This design was run with modified .lib files in place of the original ASAP7 PDK's. Gate delays, capacitances and power were changed (see the excerpt below), so these are not the results of the original ASAP7. The PDK's .lef, .gds and wire RC files are unchanged.

**config.mk**
```make
export PLATFORM = asap7
export DESIGN_NAME = boss_proj_manager
export DESIGN_NICKNAME = d
export VERILOG_FILES = /design/src/rtl/game_pkg.sv /design/src/rtl/proj_slot.sv /design/src/rtl/boss_proj_manager.sv
export SDC_FILE = /design/constraint.sdc
export NUM_CORES = 2
export LEC_CHECK = 0
export ABC_CLOCK_PERIOD_IN_PS = 1050
export BUFFER_PORTS_ARGS = -buffer_cell BUFx2_ASAP7_75t_R
export CAP_MARGIN = 20
export CORE_ASPECT_RATIO = 0.5
export CORE_MARGIN = 1.5
export CORE_UTILIZATION = 69
export CORNER = TC
export DETAILED_ROUTE_END_ITERATION = 8
export HOLD_SLACK_MARGIN = 12.0
export PLACE_DENSITY = 0.89
export SETUP_SLACK_MARGIN = 30.0
export SYNTH_ARGS = -nofsm -noshare
export SYNTH_HDL_FRONTEND = slang
export SYNTH_HIERARCHICAL = 1
export SYNTH_MINIMUM_KEEP_SIZE = 0
export SYNTH_SLANG_ARGS = --single-unit
export TC_NLDM_LIB_FILES = /design/modified/asap7sc7p5t_AO_RVT_TT_nldm_211120.lib /design/modified/asap7sc7p5t_INVBUF_RVT_TT_nldm_220122.lib /design/modified/asap7sc7p5t_OA_RVT_TT_nldm_211120.lib /design/modified/asap7sc7p5t_SIMPLE_RVT_TT_nldm_211120.lib /design/modified/asap7sc7p5t_SEQ_RVT_TT_nldm_220123.lib
```
**constraint.sdc**
```tcl
# times in ps, capacitances in fF
create_clock -name clk_master -period 1050 [get_ports clk_master]
set_input_delay 0 -clock clk_master [delete_from_list [all_inputs] [get_ports clk_master]]
set_output_delay 0 -clock clk_master [all_outputs]
set_load 2 [all_outputs]
```
**src/rtl/game_pkg.sv**
```systemverilog
`default_nettype none
// ----------------------------------------------------------------------------
// game_pkg : shared screen geometry, coordinate widths and FSM encoding
// Rev 1.0
// ----------------------------------------------------------------------------
package game_pkg;

  localparam int c_screen_w    = 640;
  localparam int c_screen_h    = 480;
  localparam int c_x_w         = 10;
  localparam int c_y_w         = 9;
  localparam int c_proj_w      = 10;
  localparam int c_proj_h      = 15;
  localparam int c_num_entries = 5;

  typedef enum logic [1:0] {
    ST_IDLE  = 2'd0,
    ST_SPAWN = 2'd1,
    ST_MOVE  = 2'd2,
    ST_HIT   = 2'd3
  } state_t;

endpackage
`default_nettype wire

```
**src/rtl/proj_slot.sv**
```systemverilog
`default_nettype none
// ----------------------------------------------------------------------------
// proj_slot : one projectile slot with load/move/kill control and hit flags
// Rev 1.0
// ----------------------------------------------------------------------------
module proj_slot
  import game_pkg::*;
#(
  parameter int PROJ_SPEED = 4,
  parameter int SCREEN_H   = c_screen_h
) (
  input  logic             clk,
  input  logic             rst,
  input  logic             load,
  input  logic [c_x_w-1:0] load_x,
  input  logic [c_y_w-1:0] load_y,
  input  logic [c_x_w-1:0] load_w,
  input  logic [c_y_w-1:0] load_h,
  input  logic             move,
  input  logic             kill,
  input  logic [c_x_w-1:0] player_x,
  input  logic [c_y_w-1:0] player_y,
  input  logic [c_x_w-1:0] player_w,
  input  logic [c_y_w-1:0] player_h,
  input  logic [c_x_w-1:0] pix_x,
  input  logic [c_y_w-1:0] pix_y,
  output logic             active,
  output logic             offscreen,
  output logic             hits_player,
  output logic             covers_pixel
);

  logic             active_q, active_d;
  logic [c_x_w-1:0] x_q, x_d, w_q, w_d;
  logic [c_y_w-1:0] y_q, y_d, h_q, h_d;
  logic [9:0]       y_next;
  logic [10:0]      sx_end, px_end, sy_end, py_end;

  // Advance is evaluated one bit wider so a wrap past 511 cannot hide a retire.
  assign y_next = {1'b0, y_q} + 10'(PROJ_SPEED);
  assign sx_end = {1'b0, x_q} + {1'b0, w_q};
  assign px_end = {1'b0, player_x} + {1'b0, player_w};
  assign sy_end = {2'b0, y_q} + {2'b0, h_q};
  assign py_end = {2'b0, player_y} + {2'b0, player_h};

  assign active       = active_q;
  assign offscreen    = active_q && (y_next >= 10'(SCREEN_H));
  assign hits_player  = active_q && ({1'b0, x_q} < px_end) && ({1'b0, player_x} < sx_end)
                        && ({2'b0, y_q} < py_end) && ({2'b0, player_y} < sy_end);
  assign covers_pixel = active_q && (pix_x >= x_q) && ({1'b0, pix_x} < sx_end)
                        && (pix_y >= y_q) && ({2'b0, pix_y} < sy_end);

  always_comb begin
    active_d = active_q;
    x_d      = x_q;
    y_d      = y_q;
    w_d      = w_q;
    h_d      = h_q;
    if (load) begin
      active_d = 1'b1;
      x_d      = load_x;
      y_d      = load_y;
      w_d      = load_w;
      h_d      = load_h;
    end else if (kill) begin
      active_d = 1'b0;
    end else if (move && active_q) begin
      y_d = y_next[c_y_w-1:0];
    end
  end

  always_ff @(posedge clk) begin
    if (rst) begin
      active_q <= 1'b0;
      x_q      <= '0;
      y_q      <= '0;
      w_q      <= '0;
      h_q      <= '0;
    end else begin
      active_q <= active_d;
      x_q      <= x_d;
      y_q      <= y_d;
      w_q      <= w_d;
      h_q      <= h_d;
    end
  end

endmodule
`default_nettype wire

```
**src/rtl/boss_proj_manager.sv**
```systemverilog
`default_nettype none
// ----------------------------------------------------------------------------
// boss_proj_manager : captures boss volleys into a slot pool, moves and retires them
// Rev 1.0
// ----------------------------------------------------------------------------
module boss_proj_manager
  import game_pkg::*;
#(
  parameter int NUM_SLOTS  = 16,
  parameter int PROJ_SPEED = 4,
  parameter int SCREEN_H   = c_screen_h
) (
  input  logic       clk_master,
  input  logic       rst,
  input  logic       pulse_frame,
  input  logic       bossShoot,
  input  logic [9:0] proj1X,
  input  logic [8:0] proj1Y,
  input  logic [9:0] proj2X,
  input  logic [8:0] proj2Y,
  input  logic [9:0] proj3X,
  input  logic [8:0] proj3Y,
  input  logic [9:0] proj4X,
  input  logic [8:0] proj4Y,
  input  logic [9:0] proj5X,
  input  logic [8:0] proj5Y,
  input  logic [9:0] projW,
  input  logic [8:0] projH,
  input  logic [9:0] playerX,
  input  logic [8:0] playerY,
  input  logic [9:0] playerW,
  input  logic [8:0] playerH,
  input  logic [9:0] pixX,
  input  logic [8:0] pixY,
  output logic       projPixel,
  output logic       playerHit,
  output logic [4:0] activeCount,
  output logic [7:0] dropCount,
  output logic       busy
);

  state_t                          state_q, state_d;
  logic [2:0]                      idx_q, idx_d;
  logic                            move_pending_q, move_pending_d;
  logic [c_num_entries-1:0][9:0]   buf_x_q, buf_x_d;
  logic [c_num_entries-1:0][8:0]   buf_y_q, buf_y_d;
  logic [9:0]                      buf_w_q, buf_w_d;
  logic [8:0]                      buf_h_q, buf_h_d;
  logic [7:0]                      drop_count_q, drop_count_d;
  logic [4:0]                      active_count_q, active_count_d;
  logic                            proj_pixel_q, proj_pixel_d;

  logic [c_num_entries-1:0][9:0]   entry_x;
  logic [c_num_entries-1:0][8:0]   entry_y;
  logic [NUM_SLOTS-1:0]            active_vec, offscreen_vec, hits_vec, covers_vec;
  logic [NUM_SLOTS-1:0]            free_vec, load_vec, kill_vec;
  logic                            free_found, spawn_req, move_en, hit_en;

  assign entry_x = {proj5X, proj4X, proj3X, proj2X, proj1X};
  assign entry_y = {proj5Y, proj4Y, proj3Y, proj2Y, proj1Y};

  always_comb begin
    state_d        = state_q;
    idx_d          = idx_q;
    move_pending_d = move_pending_q;
    buf_x_d        = buf_x_q;
    buf_y_d        = buf_y_q;
    buf_w_d        = buf_w_q;
    buf_h_d        = buf_h_q;
    drop_count_d   = drop_count_q;
    spawn_req      = 1'b0;
    move_en        = 1'b0;
    hit_en         = 1'b0;
    case (state_q)
      ST_IDLE: begin
        if (bossShoot) begin
          buf_x_d        = entry_x;
          buf_y_d        = entry_y;
          buf_w_d        = projW;
          buf_h_d        = projH;
          idx_d          = 3'd0;
          move_pending_d = pulse_frame;
          state_d        = ST_SPAWN;
        end else if (pulse_frame) begin
          state_d = ST_MOVE;
        end
      end
      ST_SPAWN: begin
        if (pulse_frame) move_pending_d = 1'b1;
        // (0,0) marks an unused entry in the volley.
        if (buf_x_q[idx_q] != 10'd0 || buf_y_q[idx_q] != 9'd0) begin
          if (free_found) spawn_req = 1'b1;
          else if (drop_count_q != 8'hFF) drop_count_d = drop_count_q + 8'd1;
        end
        if (idx_q == 3'd4) begin
          state_d        = (move_pending_q || pulse_frame) ? ST_MOVE : ST_IDLE;
          move_pending_d = 1'b0;
        end else begin
          idx_d = idx_q + 3'd1;
        end
      end
      ST_MOVE: begin
        move_en = 1'b1;
        state_d = ST_HIT;
      end
      ST_HIT: begin
        hit_en  = 1'b1;
        state_d = ST_IDLE;
      end
      default: state_d = ST_IDLE;
    endcase
  end

  // Lowest-index free slot wins.
  always_comb begin
    free_vec   = ~active_vec;
    free_found = 1'b0;
    load_vec   = '0;
    for (int i = 0; i < NUM_SLOTS; i++) begin
      if (!free_found && free_vec[i]) begin
        load_vec[i] = spawn_req;
        free_found  = 1'b1;
      end
    end
  end

  always_comb begin
    active_count_d = '0;
    for (int i = 0; i < NUM_SLOTS; i++) active_count_d = active_count_d + 5'(active_vec[i]);
  end

  assign kill_vec     = ({NUM_SLOTS{move_en}} & offscreen_vec) | ({NUM_SLOTS{hit_en}} & hits_vec);
  assign proj_pixel_d = |covers_vec;

  for (genvar g = 0; g < NUM_SLOTS; g++) begin : g_slot
    proj_slot #(
      .PROJ_SPEED (PROJ_SPEED),
      .SCREEN_H   (SCREEN_H)
    ) u_slot (
      .clk          (clk_master),
      .rst          (rst),
      .load         (load_vec[g]),
      .load_x       (buf_x_q[idx_q]),
      .load_y       (buf_y_q[idx_q]),
      .load_w       (buf_w_q),
      .load_h       (buf_h_q),
      .move         (move_en),
      .kill         (kill_vec[g]),
      .player_x     (playerX),
      .player_y     (playerY),
      .player_w     (playerW),
      .player_h     (playerH),
      .pix_x        (pixX),
      .pix_y        (pixY),
      .active       (active_vec[g]),
      .offscreen    (offscreen_vec[g]),
      .hits_player  (hits_vec[g]),
      .covers_pixel (covers_vec[g])
    );
  end

  always_ff @(posedge clk_master) begin
    if (rst) begin
      state_q        <= ST_IDLE;
      idx_q          <= '0;
      move_pending_q <= 1'b0;
      buf_x_q        <= '0;
      buf_y_q        <= '0;
      buf_w_q        <= '0;
      buf_h_q        <= '0;
      drop_count_q   <= '0;
      active_count_q <= '0;
      proj_pixel_q   <= 1'b0;
    end else begin
      state_q        <= state_d;
      idx_q          <= idx_d;
      move_pending_q <= move_pending_d;
      buf_x_q        <= buf_x_d;
      buf_y_q        <= buf_y_d;
      buf_w_q        <= buf_w_d;
      buf_h_q        <= buf_h_d;
      drop_count_q   <= drop_count_d;
      active_count_q <= active_count_d;
      proj_pixel_q   <= proj_pixel_d;
    end
  end

  assign projPixel   = proj_pixel_q;
  assign playerHit   = hit_en && (|hits_vec);
  assign activeCount = active_count_q;
  assign dropCount   = drop_count_q;
  assign busy        = (state_q != ST_IDLE);

endmodule
`default_nettype wire

```
**asap7_excerpts/config.mk**
```make
# From asap7/config.mk (excerpt)
# The design's config.mk overrides what is set with ?=.
export DONT_USE_CELLS          = *x1p*_ASAP7* *xp*_ASAP7*
export DONT_USE_CELLS          += SDF* ICG*
export PLACE_DENSITY ?= 0.60
export MIN_ROUTING_LAYER       ?= M2
export MIN_CLK_ROUTING_LAYER   ?= M4
export MAX_ROUTING_LAYER       ?= M7
```
**asap7_excerpts/tech.lef**
```lef
# From asap7/lef/asap7_tech_1x_201209.lef (excerpt)
LAYER M1
  TYPE ROUTING ;
  DIRECTION VERTICAL ;
  PITCH 0.036 ;
  WIDTH 0.018 ;
END M1
LAYER M2
  TYPE ROUTING ;
  DIRECTION HORIZONTAL ;
  WIDTH 0.018 ;
  PITCH 0.045 0.036 ;
END M2
LAYER M3
  TYPE ROUTING ;
  DIRECTION VERTICAL ;
  PITCH 0.036 ;
  WIDTH 0.018 ;
END M3
LAYER M4
  TYPE ROUTING ;
  DIRECTION HORIZONTAL ;
  PITCH 0.048 ;
  WIDTH 0.024 ;
END M4
LAYER M5
  TYPE ROUTING ;
  DIRECTION VERTICAL ;
  PITCH 0.048 ;
  WIDTH 0.024 ;
END M5
LAYER M6
  TYPE ROUTING ;
  DIRECTION HORIZONTAL ;
  PITCH 0.064 ;
  WIDTH 0.032 ;
END M6
LAYER M7
  TYPE ROUTING ;
  DIRECTION VERTICAL ;
  PITCH 0.064 ;
  WIDTH 0.032 ;
  TYPE ROUTING ;
  DIRECTION VERTICAL ;
END M7
# From asap7/lef/asap7sc7p5t_28_R_1x_220121a.lef (excerpt)
SITE asap7sc7p5t
  CLASS CORE ;
  SIZE 0.054 BY 0.270 ;
END asap7sc7p5t
```
**asap7_excerpts/setRC.tcl**
```tcl
# From asap7/setRC.tcl (excerpt)
# Resistance in kohm and capacitance in fF, per um of wire. Final timing uses extracted values instead.
set_layer_rc -layer M2 -resistance 4.62311E-02 -capacitance 1.84542E-01
set_layer_rc -layer M3 -resistance 3.63251E-02 -capacitance 1.53955E-01
set_layer_rc -layer M4 -resistance 2.03083E-02 -capacitance 1.89434E-01
set_layer_rc -layer M5 -resistance 1.93005E-02 -capacitance 1.71593E-01
set_layer_rc -layer M6 -resistance 1.18619E-02 -capacitance 1.76146E-01
set_layer_rc -layer M7 -resistance 1.25311E-02 -capacitance 1.47030E-01
set_wire_rc -signal -resistance 3.23151E-02 -capacitance 1.73323E-01
set_wire_rc -clock -resistance 5.13971E-02 -capacitance 1.44549E-01
```
**asap7_excerpts/modified/cells.lib**
```liberty
/* modified .lib: these are not the original PDK's values */
/* An excerpt, not the whole library; the values are the modified ones that the flow read. Cells:
   for some kinds of gate, the type with the most total area after synthesis. It also covers part of
   the worst setup path after synthesis. Delay tables are given for some arcs of that path, cut to
   the rows and columns near its slews and loads. Where several tables fit an arc's edges, the
   slowest sets its delay; tables that set no delay on this path are left out. The other tables are
   samples, cut to their first index points. Units and nominal conditions, the same in each file,
   are given once. Everything else is left out. */
/* /design/modified/asap7sc7p5t_AO_RVT_TT_nldm_211120.lib (modified) */
library (asap7sc7p5t_AO_RVT_TT_nldm_211120) {
  delay_model : table_lookup;
  capacitive_load_unit (1,ff);
  leakage_power_unit : "1pW";
  time_unit : "1ps";
  voltage_unit : "1V";
  input_threshold_pct_fall : 50;
  input_threshold_pct_rise : 50;
  nom_voltage : 0.7;
  output_threshold_pct_fall : 50;
  output_threshold_pct_rise : 50;
  slew_lower_threshold_pct_fall : 10;
  slew_lower_threshold_pct_rise : 10;
  slew_upper_threshold_pct_fall : 90;
  slew_upper_threshold_pct_rise : 90;
  lu_table_template (delay_template_7x7_x1) {
    variable_1 : input_net_transition;
    variable_2 : total_output_net_capacitance;
  }
  cell (AO21x1_ASAP7_75t_R) {
    area : 0.08748;
    leakage_power () {
      value : 183.213;
    }
    pin (Y) {
      direction : output;
      function : "(A1 * A2) + (B)";
      max_capacitance : 46.08;
    }
    pin (A1) {
      direction : input;
      capacitance : 0.417019;
    }
    pin (A2) {
      direction : input;
      capacitance : 0.427515;
    }
    pin (B) {
      direction : input;
      capacitance : 0.428053;
    }
  }
  cell (AO221x1_ASAP7_75t_R) {
    area : 0.1458;
    pin (Y) {
      direction : output;
      function : "(A1 * A2) + (B1 * B2) + (C)";
      max_capacitance : 46.08;
      timing () {
        related_pin : "C";
        timing_sense : positive_unate;
        timing_type : combinational;
        when : "(A1 * !A2 * B1 * !B2)";
        cell_fall (delay_template_7x7_x1) {
          index_1 ("5, 10, 20");
          index_2 ("0.72, 1.44");
          values ( \
            "20.2416, 22.7139", \
            "21.0963, 23.5795", \
            "22.7918, 25.2864" \
          );
        }
      }
    }
    pin (A1) {
      direction : input;
      capacitance : 0.353932;
    }
    pin (A2) {
      direction : input;
      capacitance : 0.328205;
    }
    pin (B1) {
      direction : input;
      capacitance : 0.388377;
    }
    pin (B2) {
      direction : input;
      capacitance : 0.363715;
    }
    pin (C) {
      direction : input;
      capacitance : 0.361243;
    }
  }
}
/* /design/modified/asap7sc7p5t_INVBUF_RVT_TT_nldm_220122.lib (modified) */
library (asap7sc7p5t_INVBUF_RVT_TT_nldm_211120) {
  lu_table_template (delay_template_7x7_x1) {
    variable_1 : input_net_transition;
    variable_2 : total_output_net_capacitance;
  }
  cell (BUFx2_ASAP7_75t_R) {
    area : 0.0729;
    leakage_power () {
      value : 229.196;
    }
    pin (Y) {
      direction : output;
      function : "A";
      max_capacitance : 92.16;
    }
    pin (A) {
      direction : input;
      capacitance : 0.480851;
    }
  }
  cell (BUFx6f_ASAP7_75t_R) {
    area : 0.1458;
    pin (Y) {
      direction : output;
      function : "A";
      max_capacitance : 184.32;
      timing () {
        related_pin : "A";
        timing_sense : positive_unate;
        timing_type : combinational;
        cell_fall (delay_template_7x7_x1) {
          index_1 ("5, 10, 20");
          index_2 ("2.88, 5.76, 11.52");
          values ( \
            "10.7819, 12.3109, 14.8676", \
            "12.0263, 13.5566, 16.1184", \
            "14.4571, 15.9657, 18.5278" \
          );
        }
      }
    }
    pin (A) {
      direction : input;
      capacitance : 1.08258;
    }
  }
  cell (INVx1_ASAP7_75t_R) {
    area : 0.04374;
    leakage_power () {
      value : 67.018;
    }
    pin (Y) {
      direction : output;
      function : "!A";
      max_capacitance : 46.08;
      timing () {
        related_pin : "A";
        timing_sense : negative_unate;
        timing_type : combinational;
        cell_fall (delay_template_7x7_x1) {
          index_1 ("20, 40");
          index_2 ("1.44, 2.88");
          values ( \
            "9.36201, 12.8812", \
            "12.4758, 17.2082" \
          );
        }
      }
    }
    pin (A) {
      direction : input;
      capacitance : 0.502142;
    }
  }
}
/* /design/modified/asap7sc7p5t_OA_RVT_TT_nldm_211120.lib (modified) */
library (asap7sc7p5t_OA_RVT_TT_nldm_211120) {
  lu_table_template (delay_template_7x7_x1) {
    variable_1 : input_net_transition;
    variable_2 : total_output_net_capacitance;
  }
  power_lut_template (power_template_7x7_x1) {
    variable_1 : input_transition_time;
    variable_2 : total_output_net_capacitance;
  }
  cell (OA211x2_ASAP7_75t_R) {
    area : 0.11664;
    leakage_power () {
      value : 183.797;
    }
    pin (Y) {
      direction : output;
      function : "(A1 * B * C) + (A2 * B * C)";
      max_capacitance : 92.16;
      timing () {
        related_pin : "B";
        timing_sense : positive_unate;
        timing_type : combinational;
        when : "(A1 * A2 * C)";
        cell_fall (delay_template_7x7_x1) {
          index_1 ("5, 10");
          index_2 ("1.44, 2.88");
          values ( \
            "21.4049, 23.8505", \
            "22.4696, 24.9356" \
          );
        }
      }
      internal_power () {
        related_pin : "C";
        when : "(!A1 * A2 * B)";
        rise_power (power_template_7x7_x1) {
          index_1 ("5, 10, 20");
          index_2 ("1.44, 2.88, 5.76");
          values ( \
            "0.122242, 0.126257, 0.131388", \
            "0.120962, 0.125068, 0.13055", \
            "0.12005, 0.123841, 0.128994" \
          );
        }
      }
    }
    pin (A1) {
      direction : input;
      capacitance : 0.356307;
    }
    pin (A2) {
      direction : input;
      capacitance : 0.377343;
    }
    pin (B) {
      direction : input;
      capacitance : 0.287483;
    }
    pin (C) {
      direction : input;
      capacitance : 0.295251;
    }
  }
}
/* /design/modified/asap7sc7p5t_SIMPLE_RVT_TT_nldm_211120.lib (modified) */
library (asap7sc7p5t_SIMPLE_RVT_TT_nldm_211120) {
  lu_table_template (delay_template_7x7_x1) {
    variable_1 : input_net_transition;
    variable_2 : total_output_net_capacitance;
  }
  power_lut_template (power_template_7x7_x1) {
    variable_1 : input_transition_time;
    variable_2 : total_output_net_capacitance;
  }
  cell (AND2x2_ASAP7_75t_R) {
    area : 0.08748;
    leakage_power () {
      value : 170.756;
    }
    pin (Y) {
      direction : output;
      function : "(A * B)";
      max_capacitance : 92.16;
      timing () {
        related_pin : "B";
        timing_sense : positive_unate;
        timing_type : combinational;
        cell_fall (delay_template_7x7_x1) {
          index_1 ("5, 10");
          index_2 ("1.44, 2.88");
          values ( \
            "20.3381, 23.6492", \
            "22.1468, 25.4762" \
          );
        }
      }
    }
    pin (A) {
      direction : input;
      capacitance : 0.328662;
    }
    pin (B) {
      direction : input;
      capacitance : 0.357899;
    }
  }
  cell (MAJx2_ASAP7_75t_R) {
    area : 0.13122;
    leakage_power () {
      value : 385.416;
    }
    pin (Y) {
      direction : output;
      function : "(A * B) + (A * C) + (B * C)";
      max_capacitance : 92.16;
      timing () {
        related_pin : "C";
        timing_sense : positive_unate;
        timing_type : combinational;
        when : "(A * !B)";
        cell_rise (delay_template_7x7_x1) {
          index_1 ("20, 40, 80");
          index_2 ("1.44, 2.88, 5.76");
          values ( \
            "16.1338, 18.3622, 22.2149", \
            "18.6889, 20.951, 24.8296", \
            "22.4917, 24.8168, 28.7497" \
          );
        }
      }
    }
    pin (A) {
      direction : input;
      capacitance : 0.591642;
    }
    pin (B) {
      direction : input;
      capacitance : 1.11643;
    }
    pin (C) {
      direction : input;
      capacitance : 0.94942;
    }
  }
  cell (NAND2x1_ASAP7_75t_R) {
    area : 0.08748;
    leakage_power () {
      value : 100.359;
    }
    pin (Y) {
      direction : output;
      function : "(!A) + (!B)";
      max_capacitance : 46.08;
      timing () {
        related_pin : "B";
        timing_sense : negative_unate;
        timing_type : combinational;
        cell_fall (delay_template_7x7_x1) {
          index_1 ("10, 20");
          index_2 ("1.44, 2.88");
          values ( \
            "10.891, 15.2794", \
            "13.8953, 18.8104" \
          );
        }
      }
    }
    pin (A) {
      direction : input;
      capacitance : 0.663423;
    }
    pin (B) {
      direction : input;
      capacitance : 0.663522;
    }
  }
  cell (NOR2x1_ASAP7_75t_R) {
    area : 0.08748;
    leakage_power () {
      value : 161.664;
    }
    pin (Y) {
      direction : output;
      function : "(!A * !B)";
      max_capacitance : 46.08;
      timing () {
        related_pin : "B";
        timing_sense : negative_unate;
        timing_type : combinational;
        cell_rise (delay_template_7x7_x1) {
          index_1 ("5, 10");
          index_2 ("0.72, 1.44");
          values ( \
            "6.08275, 8.26055", \
            "7.18795, 9.41976" \
          );
        }
      }
    }
    pin (A) {
      direction : input;
      capacitance : 0.730993;
    }
    pin (B) {
      direction : input;
      capacitance : 0.742541;
    }
  }
  cell (OR2x2_ASAP7_75t_R) {
    area : 0.08748;
    leakage_power () {
      value : 192.238;
    }
    pin (Y) {
      direction : output;
      function : "(A) + (B)";
      max_capacitance : 92.16;
    }
    pin (A) {
      direction : input;
      capacitance : 0.471247;
    }
    pin (B) {
      direction : input;
      capacitance : 0.484311;
    }
  }
  cell (OR4x1_ASAP7_75t_R) {
    area : 0.10206;
    pin (Y) {
      direction : output;
      function : "(A) + (B) + (C) + (D)";
      max_capacitance : 46.08;
      timing () {
        related_pin : "D";
        timing_sense : positive_unate;
        timing_type : combinational;
        cell_fall (delay_template_7x7_x1) {
          index_1 ("10, 20");
          index_2 ("0.72, 1.44");
          values ( \
            "32.7856, 36.3162", \
            "34.4076, 37.9564" \
          );
        }
      }
    }
    pin (A) {
      direction : input;
      capacitance : 0.554443;
    }
    pin (B) {
      direction : input;
      capacitance : 0.513225;
    }
    pin (C) {
      direction : input;
      capacitance : 0.509433;
    }
    pin (D) {
      direction : input;
      capacitance : 0.527526;
    }
  }
  cell (XNOR2x2_ASAP7_75t_R) {
    area : 0.16038;
    leakage_power () {
      value : 324.056;
    }
    pin (Y) {
      direction : output;
      function : "(A * B) + (!A * !B)";
      max_capacitance : 92.16;
      timing () {
        related_pin : "B";
        timing_sense : positive_unate;
        timing_type : combinational;
        when : "A";
        cell_fall (delay_template_7x7_x1) {
          index_1 ("10, 20, 40");
          index_2 ("1.44, 2.88");
          values ( \
            "24.3799, 27.6031", \
            "26.5414, 29.7702", \
            "30.6552, 33.8754" \
          );
        }
      }
      internal_power () {
        related_pin : "B";
        when : "!A";
        rise_power (power_template_7x7_x1) {
          index_1 ("5, 10");
          index_2 ("1.44, 2.88, 5.76");
          values ( \
            "0.533763, 0.542307, 0.550702", \
            "0.529448, 0.537637, 0.545725" \
          );
        }
      }
    }
    pin (A) {
      direction : input;
      capacitance : 0.924022;
    }
    pin (B) {
      direction : input;
      capacitance : 0.893331;
    }
  }
}
/* /design/modified/asap7sc7p5t_SEQ_RVT_TT_nldm_220123.lib (modified) */
library (asap7sc7p5t_SEQ_RVT_TT_nldm_220123) {
  lu_table_template (delay_template_7x7) {
    variable_1 : input_net_transition;
    variable_2 : total_output_net_capacitance;
  }
  power_lut_template (passive_power_template_7x1) {
    variable_1 : input_transition_time;
  }
  cell (DFFHQNx1_ASAP7_75t_R) {
    area : 0.2916;
    leakage_power () {
      value : 392.85;
    }
    pin (QN) {
      direction : output;
      function : "IQN";
      max_capacitance : 46.08;
      timing () {
        related_pin : "CLK";
        timing_sense : non_unate;
        timing_type : rising_edge;
        cell_fall (delay_template_7x7) {
          index_1 ("5, 10, 20");
          index_2 ("1.44, 2.88");
          values ( \
            "43.0347, 50.1032", \
            "44.5115, 51.5806", \
            "47.2935, 54.3612" \
          );
        }
      }
    }
    pin (CLK) {
      direction : input;
      capacitance : 0.375041;
      internal_power () {
        when : "(!D * !QN)";
        fall_power (passive_power_template_7x1) {
          index_1 ("5, 10");
          values ( \
            "0.430378, 0.427804" \
          );
        }
      }
    }
    pin (D) {
      direction : input;
      capacitance : 0.441469;
    }
    ff (IQN,IQNN) {
      clocked_on : "CLK";
      next_state : "!D";
    }
  }
}
```
The following results are with the modified .lib, not the original.
# --- Use of the excerpt's cells after synthesis ---
synth_cell_usage:
  columns: ["lib_cell", "n", "area_um2"]
  rows:
  - ["DFFHQNx1", 758, 221.033]
  - ["OA211x2", 1000, 116.640]
  - ["XNOR2x2", 625, 100.238]
  - ["BUFx2", 1136, 82.814]
  - ["MAJx2", 602, 78.994]
  - ["NAND2x1", 865, 75.670]
  - ["AO21x1", 659, 57.649]
  - ["AND2x2", 655, 57.299]
  - ["OR2x2", 413, 36.129]
  - ["INVx1", 774, 33.855]
  - ["AO221x1", 179, 26.098]
  - ["NOR2x1", 164, 14.347]
  - ["OR4x1", 67, 6.838]
  - ["BUFx6f", 24, 3.499]
  - ["other types (40)", 2758, 378.818]
  - ["all cells", 10679, 1289.922]

# --- Slew, load and delay along the worst setup path after synthesis ---
# No wires, ideal clock.
synth_launch:
  path_kind: "register -> register"
  launch_clock_arrival_ps: 0.0
synth_path_arcs:
  columns: ["lib_cell", "arc", "edges", "input_slew_ps", "fanout", "load_cap_fF", "cell_delay_ps"]
  rows:
  - ["DFFHQNx1", "CLK -> QN", "rise -> fall", 0.0, 5, 2.82, 48.4]
  - ["OR2x2", "B -> Y", "fall -> fall", 29.4, 1, 1.48, 26.3]
  - ["FAx1", "CI -> CON", "fall -> rise", 10.2, 1, 0.50, 11.0]
  - ["INVx1", "A -> Y", "rise -> fall", 20.4, 2, 2.43, 11.9]
  - ["MAJx2", "C -> Y", "fall -> fall", 14.3, 1, 0.95, 17.2]
  - ["MAJx2", "C -> Y", "fall -> fall", 6.6, 3, 2.29, 17.8]
  - ["FAx1", "CI -> CON", "fall -> rise", 9.3, 2, 1.87, 17.4]
  - ["MAJx2", "C -> Y", "rise -> rise", 33.4, 2, 1.05, 17.2]
  - ["AO21x1", "A2 -> Y", "rise -> rise", 6.7, 1, 0.92, 12.6]
  - ["XNOR2x2", "A -> Y", "rise -> fall", 8.9, 3, 2.64, 33.9]
  - ["XNOR2x2", "B -> Y", "fall -> fall", 14.3, 1, 0.36, 22.9]
  - ["AO221x1", "C -> Y", "fall -> fall", 7.4, 1, 0.47, 19.8]
  - ["[2 not listed]", null, null, null, null, null, null]
  - ["OA211x2", "C -> Y", "fall -> fall", 7.0, 1, 0.28, 21.0]
  - ["OA211x2", "B -> Y", "fall -> fall", 7.1, 1, 1.08, 21.2]
  - ["BUFx6f", "A -> Y", "fall -> fall", 8.8, 2, 0.86, 10.6]
  - ["AO21x1", "A2 -> Y", "fall -> fall", 3.8, 1, 0.36, 11.8]
  - ["AND2x2", "B -> Y", "fall -> fall", 5.2, 1, 0.74, 18.8]
  - ["NOR2x1", "B -> Y", "fall -> rise", 8.3, 2, 1.09, 8.0]
  - ["NAND2x1", "B -> Y", "rise -> fall", 11.8, 4, 2.49, 14.7]
  - ["OR2x2", "B -> Y", "fall -> fall", 26.3, 5, 3.02, 28.6]
  - ["OR4x1", "D -> Y", "fall -> fall", 14.5, 1, 0.92, 34.5]
  - ["XOR2x2", "B -> Y", "fall -> rise", 13.4, 1, 0.43, 29.2]
  - ["AO21x1", "A2 -> Y", "rise -> rise", 7.5, 1, 0.36, 11.0]
  - ["AND2x2", "B -> Y", "rise -> rise", 5.6, 1, 0.44, 18.3]
synth_capture:
  arrival_time_ps: 543.2
  required_ps: 1035.7
  setup_slack_ps: 492.5

The following results are with the modified .lib, not the original.
==> flow_metrics.tcl <==
set metrics [dict create \
    antenna_cells 0 \
    critical_path_class "register to register" \
    clk_pin_slew_worst_paths_ps 18 \
    drt_first_iter_violations 3445 \
    die_h_um 33.57 \
    dp_hpwl_um 20860 \
    hold_path.class "input pin to register" \
    dieArea_um2 2154 \
    p_switching_uw 824.0 \
    final_common_cell "OA211x2" \
    fin_skew_ps 13.80 \
    num_vias 104600 \
    synth.net_count 11010 \
    avgSynthCellArea_um2 0.1208 \
    start_util_pct 69.78 \
    syn_area_um2 1290 \
    cp.arrival_ps 696 \
    ys_types 54 \
    rows 112 \
    route.detailed.drc 0 \
    period_needed_ps 649.4 \
    max_cap_viol_count 0 \
    die_w_um 64.15 \
    netlist_instances 10680 \
    worstPathMaxFanout 54 \
    ys.flop_type "DFFHQNx1" \
    fmax_mhz 1540 \
    start_kind "register" \
    maxSlewHeadroom_pct 10.59 \
    ys_seq_area_share_pct 17.14 \
    numCtsBuffers 43 \
    hold_viol 0 \
    coreArea_um2 1849 \
    drt-total-wl_um 35840 \
    vias_per_cell 9.587 \
    syn2layout_area_growth_pct 1.428 \
    cts_buffer_depth 3 \
    hold_ws_ps 21.10 \
    cts_resized 0 \
    cts-root-buf "BUFx16f" \
    grt_max_degree 130 \
    final-max-slew-violation-count 0 \
    place_congestion 0.6040 \
    finalCritPeriodShare_pct 61.85 \
    final_cell_mix "OA211x2, BUFx2, NAND2x1, INVx1, DFFHQNx1" \
    cp_cell_sequence "BUFx3 -> AND2x2 -> AO21x1 -> AO21x1 -> OAI22x1 -> NOR3x2 -> NAND2x2 -> AND3x2 -> AND3x1 -> INVx1 -> BUFx3 -> NAND2x1 -> OA211x2" \
    p_int_mw 1.410 \
    grt_pass1_vias 91620 \
    grt_pass1_wl_um 51850 \
    tightest_slew_ps 286.1 \
    cp_top_family "simple AND/OR/NAND/NOR gates" \
    outcome "finished, final reports clean" \
    cp-end-kind "register" \
    drive_above_1_share_pct 51.75 \
    htree_num_levels 2 \
    p_leak_nw 1801 \
    drtAntennaViolNets 0 \
    critPathMaxStageDelay_ps 64 \
    drt-pass1-iter-count 8 \
    setup_violations 0 \
    power_frac_comb_pct 38.0 \
    ir_drop_mv 1.509 \
    power.density_nw_per_um2 1709 \
    clock_power_share_pct 29.9 \
    setup_tns_ps 0 \
    clock_sinks 758 \
    yosysWarnings 48 \
    cp.required_ps 1097 \
    grt_usage_pct 19.04 \
    io_buffer_count 190 \
    switching_share_pct 36.85 \
    clock_latency_ps 68 \
    synth-seq-cells 758 \
    gr-total-overflow 0 \
    cts_tree "built" \
    async_flop_share_pct 0 \
    critical_path_buf_inv_count 3 \
    nets 10860 \
    io_pins 191 \
    p_seq_share_pct 32.1 \
    rsz0062_at_grt "false" \
    wire_per_inst_um 3.286 \
    cts_setup_buffers 0 \
    slowest_stage "AND3x1" \
]
-- cell families (layout without fill, tap and decap cells) --
group	Yosys count	count (layout)	share of synthesized area, %
XOR/XNOR	1000	1000	12.49
buffers and inverters	1992	1882	9.739
AO/OA/AOI/OAI	3201	3201	30.91
AND/OR/NAND/NOR	2975	2975	21.21
adder cells (fa/ha/maj)	753	753	8.513
flip-flops	758	758	17.14
-- synth_stat cells (40+ instances only) --
| cell | instances | share of area, % |
|---|---|---|
| AND2x2 | 655 | 4.4 |
| AND3x1 | 182 | 1.2 |
| AND4x1 | 88 | 0.70 |
| AO21x1 | 659 | 4.5 |
| AO221x1 | 179 | 2.0 |
| AO22x1 | 139 | 1.4 |
| AO32x1 | 49 | 0.44 |
| AOI211x1 | 54 | 0.73 |
| AOI21x1 | 102 | 0.92 |
| AOI221x1 | 46 | 0.73 |
| AOI22x1 | 59 | 0.67 |
| BUFx2 | 1136 | 6.4 |
| BUFx3 | 40 | 0.27 |
| DFFHQNx1 | 758 | 17 |
| FAx1 | 151 | 2.4 |
| INVx1 | 774 | 2.6 |
| MAJx2 | 602 | 6.1 |
| NAND2x1 | 865 | 5.9 |
| NAND3x1 | 65 | 0.81 |
| NOR2x1 | 164 | 1.1 |
| OA211x2 | 1000 | 9.0 |
| OA21x2 | 217 | 1.7 |
| OA22x2 | 221 | 2.5 |
| OA31x2 | 93 | 1.6 |
| OAI21x1 | 203 | 1.8 |
| OR2x2 | 413 | 2.8 |
| OR3x1 | 339 | 2.3 |
| OR4x1 | 67 | 0.53 |
| OR5x1 | 50 | 0.45 |
| XNOR2x1 | 49 | 0.66 |
| XNOR2x2 | 625 | 7.8 |
| XOR2x2 | 325 | 4.0 |
-- timing repair --
item | CTS | global route
endpoints found under the hold margin | 123 | 0
setup endpoints to repair | 0 | 0
hold buffers | 756 | 0
-- final cells by class --
cell class	count	area, um2
multi-input combinational	7929	943.3
fill	8106	540.2
sequential	758	221.0
timing repair buffer	1025	77.11
inverter	777	34.07
clock buffer	56	19.77
tap	338	9.856
clock inverter	24	3.222
-- final timing paths --
check               start                      end  slack [ps]  depth (start not counted)
max              idx_q[0]  g_slot[8].u_slot/x_q[3]         401                         13
min             proj5Y[6]              buf_y_q[42]          21                          8
min reg2reg  dropCount[7]             dropCount[7]          55                          2
max reg2reg      idx_q[0]  g_slot[8].u_slot/x_q[3]         401                         13
-- per-stage QoR --
stage / worst slack (ps) / cells / cell area, um2 / utilization (%) / total power, mW
finish: 400.6 / 10910 / 1308 / 70.78 / 2.236
global route: 403.4 / 10910 / 1308 / 70.78 / 2.265
CTS: 453.1 / 10910 / 1308 / 70.74 / 2.168
detailed placement: 449.1 / 10070 / 1230 / 66.52 / 1.479
global placement: 450.9 / 10070 / 1230 / 66.52 / 1.466
floorplan: 492.5 / 10680 / 1290 / - / 1.307
-- power groups by stage --
| stage | clock [mW] | combinational (mW) | sequential (mW) |
|---|---|---|---|
| floorplan | 0 | 0.588 | 0.719 |
| global placement | 0 | 0.739 | 0.728 |
| detailed placement | 0 | 0.750 | 0.728 |
| CTS | 0.651 | 0.803 | 0.714 |
| global route | 0.681 | 0.867 | 0.717 |
| finish | 0.669 | 0.849 | 0.718 |
-- registers in the layout (all words and copies together), names as in the netlist, 5 cells and up --
name and flops:
g_slot.u_slot/h_q 144, buf_h_q 9, activeCount 5, g_slot.u_slot/w_q 160, buf_y_q 45, buf_x_q 50, buf_w_q 10, dropCount 8
g_slot.u_slot/y_q 144, g_slot.u_slot/active 16, g_slot.u_slot/x_q 160
-- layer usage --
metal,vias up,global-route usage (%),routed length [um],share of wire [%]
M5,70,7.405,2350,6.6
M7,-,0.2183,51,0.14
M2,55500,40.33,10040,28
M3,10410,38.89,17090,48
M1,36790,-,-,-
M6,24,0.03668,49,0.14
M4,1770,6.133,6257,17
-- worst min-delay path, cell delays in order --
cell,delay (ps)
BUFx2,9
BUFx2,10
BUFx2,10
BUFx2,11
OR3x1,12
BUFx2,12
OA211x2,13
BUFx2,10
Note: power is estimated with default switching activity, not from simulation.
